--- config.mk ---
export PLATFORM = ihp-sg13g2
export DESIGN_NAME = uart_rx_decoder
export DESIGN_NICKNAME = d
export VERILOG_FILES = /design/src/rtl/uart_rx_decoder.sv
export SDC_FILE = /design/constraint.sdc
export NUM_CORES = 1
export LEC_CHECK = 0
export BUFFER_PORTS_ARGS = -buffer_cell sg13g2_buf_2
export CAP_MARGIN = 10
export CORE_MARGIN = 35
export CORE_UTILIZATION = 45
export DETAILED_ROUTE_END_ITERATION = 6
export PLACE_DENSITY = 0.67
export SYNTH_ARGS = -nofsm -noshare
export SYNTH_HDL_FRONTEND = slang
export SYNTH_SLANG_ARGS = --single-unit
--- constraint.sdc ---
create_clock -name clk -period 1.4 [get_ports clk]
set_clock_uncertainty 0.1 [all_clocks]
set_input_delay 0.28 -clock clk [delete_from_list [all_inputs] [get_ports clk]]
set_output_delay 0.28 -clock clk [all_outputs]
set_load 0.005 [all_outputs]
--- src/rtl/uart_rx_decoder.sv ---
`default_nettype none
// ============================================================================
// Module   : uart_rx_decoder
// Oversampling UART receiver with parity/framing checks and a FWFT byte FIFO.
// Optional break detection is enabled by defining UART_RX_BREAK_DETECT_EN.
// Revision : 1.0
// ============================================================================
module uart_rx_decoder #(
   parameter int CLK_FREQ_MHZ = 27,
   parameter int BAUD_RATE    = 115200,
   parameter int OVERSAMPLE   = 16,
   parameter int DATA_BITS    = 8,
   parameter int PARITY       = 0,
   parameter int STOP_BITS    = 1,
   parameter int FIFO_DEPTH   = 8
) (
   input  logic                        clk,
   input  logic                        reset,
   input  logic                        uart_rx,
   output logic                        out_valid,
   input  logic                        out_ready,
   output logic [DATA_BITS-1:0]        out_data,
   output logic                        frame_err,
   output logic                        parity_err,
   output logic                        overflow,
   output logic [$clog2(FIFO_DEPTH):0] fifo_count,
   output logic                        break_det
);

   localparam int DIV_RAW = (CLK_FREQ_MHZ * 1000000) / (BAUD_RATE * OVERSAMPLE);
   localparam int DIV     = (DIV_RAW < 1) ? 1 : DIV_RAW;
   localparam int DIV_W   = (DIV > 1) ? $clog2(DIV) : 1;
   localparam int TCK_W   = $clog2(OVERSAMPLE);
   localparam int AW      = $clog2(FIFO_DEPTH);
   localparam int CW      = AW + 1;
   localparam int EW      = DATA_BITS + 2;

   localparam logic [DIV_W-1:0] DIV_LAST  = DIV_W'(DIV - 1);
   localparam logic [TCK_W-1:0] HALF_LAST = TCK_W'(OVERSAMPLE / 2 - 1);
   localparam logic [TCK_W-1:0] BIT_LAST  = TCK_W'(OVERSAMPLE - 1);
   localparam logic [3:0]       DATA_LAST = 4'(DATA_BITS - 1);
   localparam logic [3:0]       STOP_LAST = 4'(STOP_BITS - 1);
   localparam logic [CW-1:0]    FULL_CNT  = CW'(FIFO_DEPTH);

   localparam logic [2:0] S_IDLE   = 3'd0;
   localparam logic [2:0] S_START  = 3'd1;
   localparam logic [2:0] S_DATA   = 3'd2;
   localparam logic [2:0] S_PARITY = 3'd3;
   localparam logic [2:0] S_STOP   = 3'd4;
   localparam logic [2:0] S_BREAK  = 3'd5;

   logic [2:0]           state_q, state_d;
   logic                 rx_meta_q, rx_sync_q, rx_prev_q;
   logic [DIV_W-1:0]     div_cnt_q, div_cnt_d;
   logic [TCK_W-1:0]     tick_cnt_q, tick_cnt_d;
   logic [3:0]           bit_cnt_q, bit_cnt_d;
   logic [DATA_BITS-1:0] shift_q, shift_d;
   logic                 frm_err_q, frm_err_d;
   logic                 par_err_q, par_err_d;
   logic                 push_q;

   logic w_tick, w_fall, w_mid_start, w_mid_bit, w_stop_done, w_is_break;

   assign w_tick = (div_cnt_q == DIV_LAST);

   // ---------------------------------------------------------------- FSM ---
   always_ff @(posedge clk) begin
      if (reset) state_q <= S_IDLE;
      else       state_q <= state_d;
   end

   always_comb begin
      state_d = state_q;
      case (state_q)
         S_IDLE:   if (w_fall) state_d = S_START;
         S_START:  if (w_mid_start) state_d = rx_sync_q ? S_IDLE : S_DATA;
         S_DATA:   if (w_mid_bit && (bit_cnt_q == DATA_LAST))
                      state_d = (PARITY != 0) ? S_PARITY : S_STOP;
         S_PARITY: if (w_mid_bit) state_d = S_STOP;
         S_STOP:   if (w_stop_done) state_d = w_is_break ? S_BREAK : S_IDLE;
`ifdef UART_RX_BREAK_DETECT_EN
         S_BREAK:  if (rx_sync_q) state_d = S_IDLE;
`endif
         default:  state_d = S_IDLE;
      endcase
   end

   always_comb begin
      w_fall      = 1'b0;
      w_mid_start = 1'b0;
      w_mid_bit   = 1'b0;
      w_stop_done = 1'b0;
      case (state_q)
         S_IDLE:           w_fall      = rx_prev_q & ~rx_sync_q;
         S_START:          w_mid_start = w_tick && (tick_cnt_q == HALF_LAST);
         S_DATA, S_PARITY: w_mid_bit   = w_tick && (tick_cnt_q == BIT_LAST);
         S_STOP: begin
            w_mid_bit   = w_tick && (tick_cnt_q == BIT_LAST);
            w_stop_done = w_mid_bit && (bit_cnt_q == STOP_LAST);
         end
         default: ;
      endcase
   end

   // ----------------------------------------------------------- datapath ---
   always_comb begin
      div_cnt_d  = w_tick ? '0 : div_cnt_q + 1'b1;
      tick_cnt_d = tick_cnt_q;
      bit_cnt_d  = bit_cnt_q;
      shift_d    = shift_q;
      frm_err_d  = frm_err_q;
      par_err_d  = par_err_q;
      // Re-phase the divider so ticks line up with the detected start edge.
      if (w_fall) div_cnt_d = '0;
      if (state_q == S_IDLE || w_mid_start || w_mid_bit) tick_cnt_d = '0;
      else if (w_tick)                                   tick_cnt_d = tick_cnt_q + 1'b1;
      if (w_mid_start) begin
         bit_cnt_d = '0;
         frm_err_d = 1'b0;
         par_err_d = 1'b0;
      end
      if (w_mid_bit) begin
         bit_cnt_d = (state_d != state_q) ? '0 : bit_cnt_q + 1'b1;
         case (state_q)
            S_DATA:   shift_d   = {rx_sync_q, shift_q[DATA_BITS-1:1]};
            S_PARITY: par_err_d = (PARITY == 1) ? ~^{shift_q, rx_sync_q}
                                                :  ^{shift_q, rx_sync_q};
            S_STOP:   if (!rx_sync_q) frm_err_d = 1'b1;
            default: ;
         endcase
      end
   end

   always_ff @(posedge clk) begin
      if (reset) begin
         rx_meta_q  <= 1'b1;
         rx_sync_q  <= 1'b1;
         rx_prev_q  <= 1'b1;
         div_cnt_q  <= '0;
         tick_cnt_q <= '0;
         bit_cnt_q  <= '0;
         shift_q    <= '0;
         frm_err_q  <= 1'b0;
         par_err_q  <= 1'b0;
         push_q     <= 1'b0;
      end else begin
         rx_meta_q  <= uart_rx;
         rx_sync_q  <= rx_meta_q;
         rx_prev_q  <= rx_sync_q;
         div_cnt_q  <= div_cnt_d;
         tick_cnt_q <= tick_cnt_d;
         bit_cnt_q  <= bit_cnt_d;
         shift_q    <= shift_d;
         frm_err_q  <= frm_err_d;
         par_err_q  <= par_err_d;
         push_q     <= w_stop_done & ~w_is_break;
      end
   end

   // -------------------------------------------------------------- break ---
`ifdef UART_RX_BREAK_DETECT_EN
   logic all_low_q, all_low_d;
   logic break_q;

   assign w_is_break = all_low_q & ~rx_sync_q;
   assign break_det  = break_q;

   always_comb begin
      all_low_d = all_low_q;
      if (w_mid_start)    all_low_d = ~rx_sync_q;
      else if (w_mid_bit) all_low_d = all_low_q & ~rx_sync_q;
   end

   always_ff @(posedge clk) begin
      if (reset) begin
         all_low_q <= 1'b0;
         break_q   <= 1'b0;
      end else begin
         all_low_q <= all_low_d;
         break_q   <= w_stop_done & w_is_break;
      end
   end
`else
   assign w_is_break = 1'b0;
   assign break_det  = 1'b0;
`endif

   // --------------------------------------------------------------- FIFO ---
   logic [EW-1:0] mem_q [FIFO_DEPTH];
   logic [AW-1:0] wr_ptr_q, wr_ptr_d, rd_ptr_q, rd_ptr_d;
   logic [CW-1:0] count_q, count_d;
   logic [EW-1:0] head_q, head_d, w_wdata;
   logic          valid_q, ovf_q, ovf_d;
   logic          w_pop, w_full, w_wr;

   assign w_pop   = valid_q & out_ready;
   assign w_full  = (count_q == FULL_CNT);
   assign w_wr    = push_q & (~w_full | w_pop);
   assign w_wdata = {par_err_q, frm_err_q, shift_q};

   // Head registers are loaded with whatever entry will sit at rd_ptr next cycle.
   always_comb begin
      rd_ptr_d = rd_ptr_q + AW'(w_pop);
      wr_ptr_d = wr_ptr_q + AW'(w_wr);
      count_d  = count_q + CW'(w_wr) - CW'(w_pop);
      ovf_d    = push_q & w_full & ~w_pop;
      if (count_d == '0)                       head_d = '0;
      else if (w_wr && (wr_ptr_q == rd_ptr_d)) head_d = w_wdata;
      else                                     head_d = mem_q[rd_ptr_d];
   end

   always_ff @(posedge clk) begin
      if (w_wr) mem_q[wr_ptr_q] <= w_wdata;
   end

   always_ff @(posedge clk) begin
      if (reset) begin
         wr_ptr_q <= '0;
         rd_ptr_q <= '0;
         count_q  <= '0;
         head_q   <= '0;
         valid_q  <= 1'b0;
         ovf_q    <= 1'b0;
      end else begin
         wr_ptr_q <= wr_ptr_d;
         rd_ptr_q <= rd_ptr_d;
         count_q  <= count_d;
         head_q   <= head_d;
         valid_q  <= (count_d != '0);
         ovf_q    <= ovf_d;
      end
   end

   assign out_valid  = valid_q;
   assign out_data   = head_q[DATA_BITS-1:0];
   assign frame_err  = head_q[DATA_BITS];
   assign parity_err = head_q[DATA_BITS+1];
   assign overflow   = ovf_q;
   assign fifo_count = count_q;

endmodule
`default_nettype wire

==> results of run 1 <==
-- per-stage QoR --
| stage | hold slack, ns | worst slack [ns] | TNS, ns |
|---|---|---|---|
| after global routing | 0.191 | -0.0573 | -0.359 |
| after floorplan | 0.166 | 0.0698 | 0 |
| after detailed placement | 0.171 | -0.181 | -4.58 |
| after global placement | 0.169 | -0.0953 | -2.32 |
| after CTS | 0.180 | -0.0474 | -0.475 |
| final | 0.178 | 0.0523 | 0 |
-- synthesized netlist by cell type (3+ instances only) --
cell type    n
buf_4       10
xnor2_1     19
nand4_1      9
nand3_1     22
mux2_1      83
and3_1       7
a22oi_1     30
nor2b_1     38
dfrbpq_1   131
inv_1       11
nand2_2      3
and2_1       8
xor2_1       6
or3_1        3
o21ai_1     32
buf_1       32
nand3b_1     3
buf_8       10
or2_1        6
buf_2       15
nand2_1     29
nor3_1       8
a221oi_1    12
nor2_1      39
nand2b_1    28
a21oi_1     72
-- layout make-up --
| cell class | instances | area share |
|---|---|---|
| flip-flops and latches | 131 | 0.411 |
| inverters | 11 | 0.00383 |
| clock buffers | 49 | 0.0962 |
| multi-input cells | 466 | 0.336 |
| clock inverters | 3 | 0.00104 |
| repair buffers | 138 | 0.0905 |
| tie cells | 132 | 0.0613 |
-- logic make-up (layout without fill, tap and decap cells) --
family,count (synthesis),count (layout),synth area share
XOR/XNOR,25,25,0.0291
AND/OR/NAND/NOR,211,211,0.153
flip-flops,131,131,0.515
other,2,132,0.00116
AO/OA/AOI/OAI,147,147,0.117
multiplexers,83,83,0.121
buffers and inverters,78,201,0.0649
-- per-layer routing --
layer / vias up / wire (um)
Metal1: 2844 / -
Metal2: 2463 / 12800
Metal3: 141 / 9810
Metal4: 0 / 758
Metal5: - / 0
-- what timing repair did --
item,CTS,global route
endpoints found under the setup margin,38,90
setup buffers,0,21
hold endpoints to repair,5,0
resized for setup,5,23
cloned,0,0
hold buffers,2,0
pin swaps,1,14
-- power by group --
group | internal [mW] | switching [mW]
registers | 5.25 | 0.0720
logic | 0.393 | 0.440
clock network | 3.39 | 1.37
-- registers in the layout, indices dropped and copies added (netlist names) --
| signal | cells |
|---|---|
| head_q | 10 |
| overflow | 1 |
| fifo_count | 4 |
| rx_prev_q | 1 |
| wr_ptr_q | 3 |
| state_q | 3 |
| out_valid | 1 |
| frm_err_q | 1 |
| tick_cnt_q | 4 |
| bit_cnt_q | 4 |
| push_q | 1 |
| rx_meta_q | 1 |
| rx_sync_q | 1 |
| mem_q | 80 |
| div_cnt_q | 4 |
| par_err_q | 1 |
| shift_q | 8 |
| rd_ptr_q | 3 |
-- worst max path at each step --
stage,endpoint,slack [ns],depth (start not counted)
5_1_grt,head_q[6]$_SDFF_PP0_,-0.06,7
3_3_place_gp,mem_q[1][6]$_DFFE_PP_,-0.1,7
2_1_floorplan,head_q[7]$_SDFF_PP0_,0.07,8
4_1_cts,mem_q[1][5]$_DFFE_PP_,-0.05,6
6_report,head_q[6]$_SDFF_PP0_,0.05,7
3_5_place_dp,head_q[6]$_SDFF_PP0_,-0.18,7
==> out/metrics.cfg, run 1 <==
[placed_design]
io_buffers = 19
place_area_sq_mm = 0.0138
hpwl_um = 17000
dp_cells = 857
gp_congestion = 0.480

[synth]
netlist_instances = 677
avgSynthCellArea_sq_um = 18.4
synthTopCellsByArea = dfrbpq_1 51%, mux2_1 12%, a21oi_1 5.2%, nor2b_1 2.8%, a22oi_1 2.6%
synth.top_cell.area_share = 0.515
yosysTopAreaCell = dfrbpq_1
ys_warn_count = 1
synth.distinct_cells = 37
synthFlopType = dfrbpq_1
seq_area_frac_synth = 0.515
ys_seq_elements = 131
syn-cell-area_sq_mm = 0.0125

[setup_path]
arrival_ns = 1.47
r2r_cells = 7
crit_start = rd_ptr_q[0]$_SDFF_PP0_
crit_slowest_cell = dfrbpq_1
critPathMaxFanout = 8
critPathRequiredTime_ns = 1.52
end_kind = register
regToRegStartpoint = rd_ptr_q[0]$_SDFF_PP0_
critPathLaunchType = register
critPathMaxStageDelay_ns = 0.23
path_buf_inv = 2
critPathKind = register to register
worstReg2RegEnd = head_q[6]$_SDFF_PP0_
crit_chain = nand4_1, buf_1, or3_1, nand3_1, buf_2, nor2_1, a221oi_1
cp_top_family = simple AND/OR/NAND/NOR gates
rrSetupSlack_ns = 0.05

[route]
wire_per_inst_um = 25.1
drt_iter0_markers = 192
first_pass_iters = 4
ant_nets = 0
drc = 0
viasPerCell = 5.86
num_vias = 5448
finalWirelength_um = 23400

[finish]
fillCellCount = 1385
final_util = 0.579
fin_cells = 930
drive_gt1_frac = 0.139
multi_input_area_sq_mm = 0.00526
diodes = 0
final_cell_mix = 131 x tiehi, 127 x dfrbpq_1, 83 x mux2_1
design_area_sq_mm = 0.0156
regArea_sq_mm = 0.00642
layout_commonest_cell = tiehi
syn_to_final_growth_pct = 25.4
fin_nets = 933

[die]
num_tap_cells = 0
core_sq_mm = 0.0270
fp.dieW_um = 236
die_h_um = 236
rows = 43
start_util = 0.462
ioPinCount = 21
dieArea_sq_mm = 0.0559

[clock_network]
ctsHtreeMaxLevel = 5
clk_path_buf_depth = 3
cts_buffers = 49
cts_tree = done
path_clk_slew_ns = 0.02
numClockSinks = 131
clk_latency_ns = 0.37
cts-root-buf = buf_8

[global_routing]
metal3_usage = 0.0857
antenna_found_initial = 0
grt-ovfl-total = 0
use_metal2 = 0.144
grt_use_total = 0.0561
grt_max_degree = 17
grt_pass1_wl_um = 36400
metal4_usage = 0.000390
grt-busiest-layer = Metal2
grt_pass1_vias = 5554

[sta]
maxSlewHeadroom = 0.897
min_period_ns = 1.35
period_share = 0.963
rsz0062_at_grt = yes
drv_fanout = 1
timing.fmax_ghz = 0.742
finalHoldViolCount = 0
worst-slew-pin-transition_ns = 0.257
slew_viol_final = 0
setup_viol = 0

[status]
status = finished with violations
violations = fanout limit

[power_and_ir_drop]
peakVddDrop_v = 0.00813
totalPowerFinal_mw = 10.9
p_per_area_mw_per_mm2 = 698
power.static_leakage_nw = 818

[flow_run]
maxCapViolations = 0

[min_path]
hp-start = rx_meta_q$_SDFF_PP1_
hold_depth = 1
hold_end = rx_sync_q$_SDFF_PP1_
hold_class = register to register

No activity file was read; power rests on OpenSTA's default activity.
==> inputs of run 2 (changes only) <==
==> constraint.sdc (replaced) <==
create_clock -name clk -period 1.4 [get_ports clk]
set_clock_uncertainty 0.1 [all_clocks]
set_input_delay 0.14 -clock clk [delete_from_list [all_inputs] [get_ports clk]]
set_output_delay 0.14 -clock clk [all_outputs]
set_load 0.005 [all_outputs]
==> run 2 against run 1 <==
Net effect: sequential share of layout area grew 0.37 points; fmax shrank 4.6%; largest power group unchanged; largest cell class unchanged; clock-buffer cell count is the same; sequential cell count is the same; power shrank 0.50%; final cell count shrank 0.97%; the flow finishes with violations (fanout limit, setup timing); critical path depth grew 1; critical path type unchanged; cell area shrank 0.89%; die area is the same; utilization shrank 0.52 points.
==> out/metrics.cfg, run 2 (synthesized netlist as in run 1, its figures left out) <==
[power_and_ir_drop]
power.static_leakage_nw = 825
totalPowerFinal_mw = 10.9
p_per_area_mw_per_mm2 = 701
peakVddDrop_v = 0.0127

[global_routing]
grt_pass1_wl_um = 34900
grt_use_total = 0.0536
antenna_found_initial = 0
grt-ovfl-total = 0
grt_max_degree = 17
grt_pass1_vias = 5458

[die]
dieArea_sq_mm = 0.0559
ioPinCount = 21
rows = 43
num_tap_cells = 0
die_h_um = 236
fp.dieW_um = 236
core_sq_mm = 0.0270
start_util = 0.462

[setup_path]
arrival_ns = 1.55
crit_slowest_cell = dfrbpq_2
cp_top_family = simple AND/OR/NAND/NOR gates
crit_chain = nand2_2, nand3_1, buf_1, nand3_1, buf_4, nor3_2, buf_4, mux2_1
end_kind = register
critPathLaunchType = register
critPathRequiredTime_ns = 1.54
critPathKind = register to register
critPathMaxFanout = 8
critPathMaxStageDelay_ns = 0.21
path_buf_inv = 3

[sta]
finalSetupTns_ns = -0.0663
timing.final.ws_setup_ns = -0.0120
timing.fmax_ghz = 0.708
worst-slew-pin-transition_ns = 0.235
maxSlewHeadroom = 0.906
setup_viol = 11
slew_viol_final = 0
drv_fanout = 1
rsz0062_at_grt = yes
finalHoldViolCount = 0
period_share = 1.01
min_period_ns = 1.41

[finish]
fin_cells = 921
regMostFlops = mem_q
design_area_sq_mm = 0.0155
fin_nets = 924
layout_commonest_cell = tiehi
drive_gt1_frac = 0.136
diodes = 0
largest_reg_flops = 80
reg_top3 = mem_q x80, head_q x10, shift_q x8
final_cell_mix = 131 x tiehi, 127 x dfrbpq_1, 83 x mux2_1
syn_to_final_growth_pct = 24.3

[clock_network]
cts-root-buf = buf_8
clk_path_buf_depth = 3
cts_buffers = 49
numClockSinks = 131
path_clk_slew_ns = 0.02
ctsHtreeMaxLevel = 5
cts_tree = done
clk_latency_ns = 0.37

[placed_design]
dp_cells = 851
gp_congestion = 0.487
io_buffers = 19
hpwl_um = 16500
pre_cts_ws_ns = -0.0467
place_area_sq_mm = 0.0137

[status]
status = finished with violations
violations = fanout limit, setup timing

[route]
drt_iter0_markers = 231
drc = 0
viasPerCell = 5.78
wl_metal4_um = 659
wl_metal3_um = 9520
num_vias = 5323
finalWirelength_um = 22200
wire_per_inst_um = 24.1
first_pass_iters = 4
metal2_length_um = 12000
ant_nets = 0

[min_path]
hold_class = input pin to register

[flow_run]
maxCapViolations = 0

## run 2: changes by cell type in the layout (fill, tap and decap cells not counted), moves of 2 or more
cell	previous run	this run
buf_4	10	8
buf_1	76	71
buf_2	34	36
buf_8	49	45
## run 2: metrics by stage
| stage | util | hold WS [ns] |
|---|---|---|
| floorplan | - | 0.145 |
| global placement | 0.507 | 0.175 |
| detailed placement | 0.507 | 0.185 |
| CTS | 0.567 | 0.0397 |
| global route | 0.574 | 0.0892 |
| finish | 0.574 | 0.0765 |
## run 2: cell type report
class	count	area, sq um
multi-input cells	466	5260
fillers	1395	11500
clock buffers	49	1500
repair buffers	129	1270
clock inverters	3	16.3
flip-flops and latches	131	6420
inverters	11	59.9
tie cells	132	958
## run 2: final timing paths
| kind | from | to | slack, ns | cells after the start |
|---|---|---|---|---|
| worst max-delay path | out_valid$_SDFF_PP0_ | mem_q[1][7]$_DFFE_PP_ | -0.01 | 8 |
| worst max register to register | out_valid$_SDFF_PP0_ | mem_q[1][7]$_DFFE_PP_ | -0.01 | 8 |
| worst min register to register | rx_meta_q$_SDFF_PP1_ | rx_sync_q$_SDFF_PP1_ | 0.19 | 1 |
| worst min-delay path | out_ready | rd_ptr_q[1]$_SDFF_PP0_ | 0.08 | 4 |
## run 2: worst min-delay path: cells and delay by family
family	cells	cell delay (ns)
XOR/XNOR	1	0.10
AND/OR/NAND/NOR	2	0.17
buffers and inverters	1	0.08
## run 2: per-layer routing
metal,track usage,vias up,share of wire
Metal4,0.000858,2,0.030
Metal1,-,2813,-
Metal2,0.133,2373,0.54
Metal3,0.0858,135,0.43
Metal5,0,-,0.00027
## run 2: where the power goes
part | switching [mW] | internal, mW
logic | 0.446 | 0.358
registers | 0.0653 | 5.25
clock network | 1.35 | 3.39
## run 2: repair_timing
item	in CTS	in global routing
hold buffers	2	0
endpoints found under the hold margin	5	0
resized for setup	7	21
pin swaps	6	13
endpoints found under the setup margin	22	81
setup buffers	5	13
==> inputs of run 3 (changes only) <==
--- a/config.mk
+++ b/config.mk
@@ -7,10 +7,12 @@
 export LEC_CHECK = 0
 export BUFFER_PORTS_ARGS = -buffer_cell sg13g2_buf_2
 export CAP_MARGIN = 10
+export CELL_PAD_IN_SITES_DETAIL_PLACEMENT = 1
+export CELL_PAD_IN_SITES_GLOBAL_PLACEMENT = 2
 export CORE_MARGIN = 35
-export CORE_UTILIZATION = 45
+export CORE_UTILIZATION = 39
 export DETAILED_ROUTE_END_ITERATION = 6
-export PLACE_DENSITY = 0.67
+export PLACE_DENSITY = 0.79
 export SYNTH_ARGS = -nofsm -noshare
 export SYNTH_HDL_FRONTEND = slang
 export SYNTH_SLANG_ARGS = --single-unit
==> run 3 against run 2 <==
Net effect: the flow still finishes with violations (fanout limit, setup timing); cell area increased by 1.3%; fmax shrank 1.1%; clock power rose by 1%; register-to-register slack worse by 0.02 ns; setup slack worse by 0.016 ns; clock-buffer cell count stayed put; sequential share of layout area decreased by 0.51 points; sequential power hardly changed; combinational power rose by 5.6%; global-route usage up 0.11 points; utilization shrank 6.9 points; routed wire length up 15%; critical path type unchanged.
==> out/metrics.cfg, run 3 (synthesized netlist as in run 1, its figures left out) <==
[die]
rows = 46
core_sq_mm = 0.0310
start_util = 0.402
dieArea_sq_mm = 0.0619
die_h_um = 249
fp.dieW_um = 249
num_tap_cells = 0
ioPinCount = 21

[finish]
final_cell_mix = 131 x tiehi, 126 x dfrbpq_1, 83 x mux2_1
layout_commonest_cell = tiehi
fillCellCount = 2046
fin_nets = 936
regMostFlops = mem_q
largest_reg_flops = 80
reg_top3 = mem_q x80, head_q x10, shift_q x8
syn_to_final_growth_pct = 25.9
diodes = 0
drive_gt1_frac = 0.144

[placed_design]
gp_congestion = 0.459
hpwl_um = 18900
pre_cts_ws_ns = -0.104
io_buffers = 19

[global_routing]
grt_pass1_wl_um = 39300
grt-ovfl-total = 0
grt_use_total = 0.0547
grt_pass1_vias = 5774
antenna_found_initial = 0
metal3_usage = 0.0830
grt_max_degree = 17
grt-busiest-layer = Metal2
metal4_usage = 0.00124
use_metal2 = 0.141

[setup_path]
path_buf_inv = 2
critPathLaunchType = register
end_kind = register
critPathMaxFanout = 7
crit_slowest_cell = a221oi_1
cp_top_family = simple AND/OR/NAND/NOR gates
critPathKind = register to register
critPathRequiredTime_ns = 1.50
critPathMaxStageDelay_ns = 0.21
crit_chain = buf_1, and2_2, and2_1, o21ai_1, nor2_1, buf_2, a221oi_1
arrival_ns = 1.53

[power_and_ir_drop]
power.static_leakage_nw = 974
p_sw_mw = 1.93
pwr-share-clk = 0.437
seq_power_share = 0.485
p_per_area_mw_per_mm2 = 697
p_comb_frac = 0.078
internal_power_mw = 9.01
switching_share = 0.176
peakVddDrop_v = 0.0144

[clock_network]
cts_buffers = 49
cts-root-buf = buf_8
cts_tree = done
path_clk_slew_ns = 0.02
clk_latency_ns = 0.37
ctsHtreeMaxLevel = 5
numClockSinks = 131
clk_path_buf_depth = 3

[route]
wl_metal3_um = 10300
drc = 0
wl_metal4_um = 510
ant_nets = 0
drt_iter0_markers = 234
num_vias = 5367
wire_per_inst_um = 27.3
viasPerCell = 5.75
finalWirelength_um = 25500
metal2_length_um = 14700
first_pass_iters = 4

[sta]
holdWs_ns = 0.0624
drv_fanout = 1
setup_viol = 3
worst-slew-pin-transition_ns = 0.260
maxSlewHeadroom = 0.896
slew_viol_final = 0
period_share = 1.02
rsz0062_at_grt = yes
min_period_ns = 1.43
finalHoldViolCount = 0
timing.fmax_ghz = 0.700
timing.final.ws_setup_ns = -0.0276

[status]
status = finished with violations
violations = fanout limit, setup timing

[min_path]
hold_class = input pin to register

[flow_run]
maxCapViolations = 0

==> run 3: changes by cell type in the layout (fill, tap and decap cells not counted), moves of 4 or more <==
| cell | before | now |
|---|---|---|
| buf_2 | 36 | 40 |
| buf_4 | 8 | 4 |
| buf_8 | 45 | 53 |
| buf_1 | 71 | 75 |
==> run 3: power by group through the flow <==
stage                     Combinational [mW]  Clock [mW]  Sequential (mW)
final                                  0.849        4.79             5.30
after global routing                   0.944        5.07             5.31
after CTS                              0.774        4.86             5.30
after detailed placement               0.752           0             5.34
after global placement                 0.740           0             5.34
after floorplan                        0.483           0             5.33
==> run 3: worst min-delay path: stages <==
cell     delay, ns
buf_2         0.09
and3_1        0.13
xnor2_1       0.10
nor2_1        0.03
==> run 3: per-stage QoR <==
step	cells	area [sq um]	utilization	power, mW	TNS (ns)
3_3_place_gp	855	13800	0.444	6.08	-1.79
5_1_grt	933	15700	0.505	11.3	-1.23
4_1_cts	919	15500	0.498	10.9	0
6_report	933	15700	0.505	10.9	-0.0515
2_1_floorplan	807	13400	-	5.81	0
3_5_place_dp	855	13800	0.444	6.09	-1.61
==> run 3: path summary, 6_finish.rpt <==
path,slack (ns),cells past startpoint,start,endpoint
setup / recovery,-0.03,7,out_valid$_SDFF_PP0_,head_q[4]$_SDFF_PP0_
hold / removal,0.06,4,out_ready,rd_ptr_q[1]$_SDFF_PP0_
setup reg to reg,-0.03,7,out_valid$_SDFF_PP0_,head_q[4]$_SDFF_PP0_
hold reg to reg,0.18,1,rx_meta_q$_SDFF_PP1_,rx_sync_q$_SDFF_PP1_
==> run 3: repair_timing <==
| item | 4_1_cts | 5_1_grt |
|---|---|---|
| setup endpoints to repair | 31 | 92 |
| pin swaps | 6 | 21 |
| resized for setup | 9 | 30 |
| hold endpoints to repair | 4 | 0 |
| hold buffers | 2 | 0 |
| setup buffers | 10 | 17 |
==> run 3: metal layers <==
metal	share of wire	vias up
Metal5	0	-
Metal4	0.020	0
Metal3	0.40	70
Metal2	0.58	2461
Metal1	-	2836
==> run 3: area by class of cell <==
class	count	area (sq um)	share of cell area
clock buffer	49	1500	0.0958
timing repair buffer	141	1470	0.0936
clock inverter	3	16.3	0.00104
inverter	11	59.9	0.00382
multi-input combinational	466	5260	0.335
sequential	131	6430	0.409
tie	132	958	0.0610
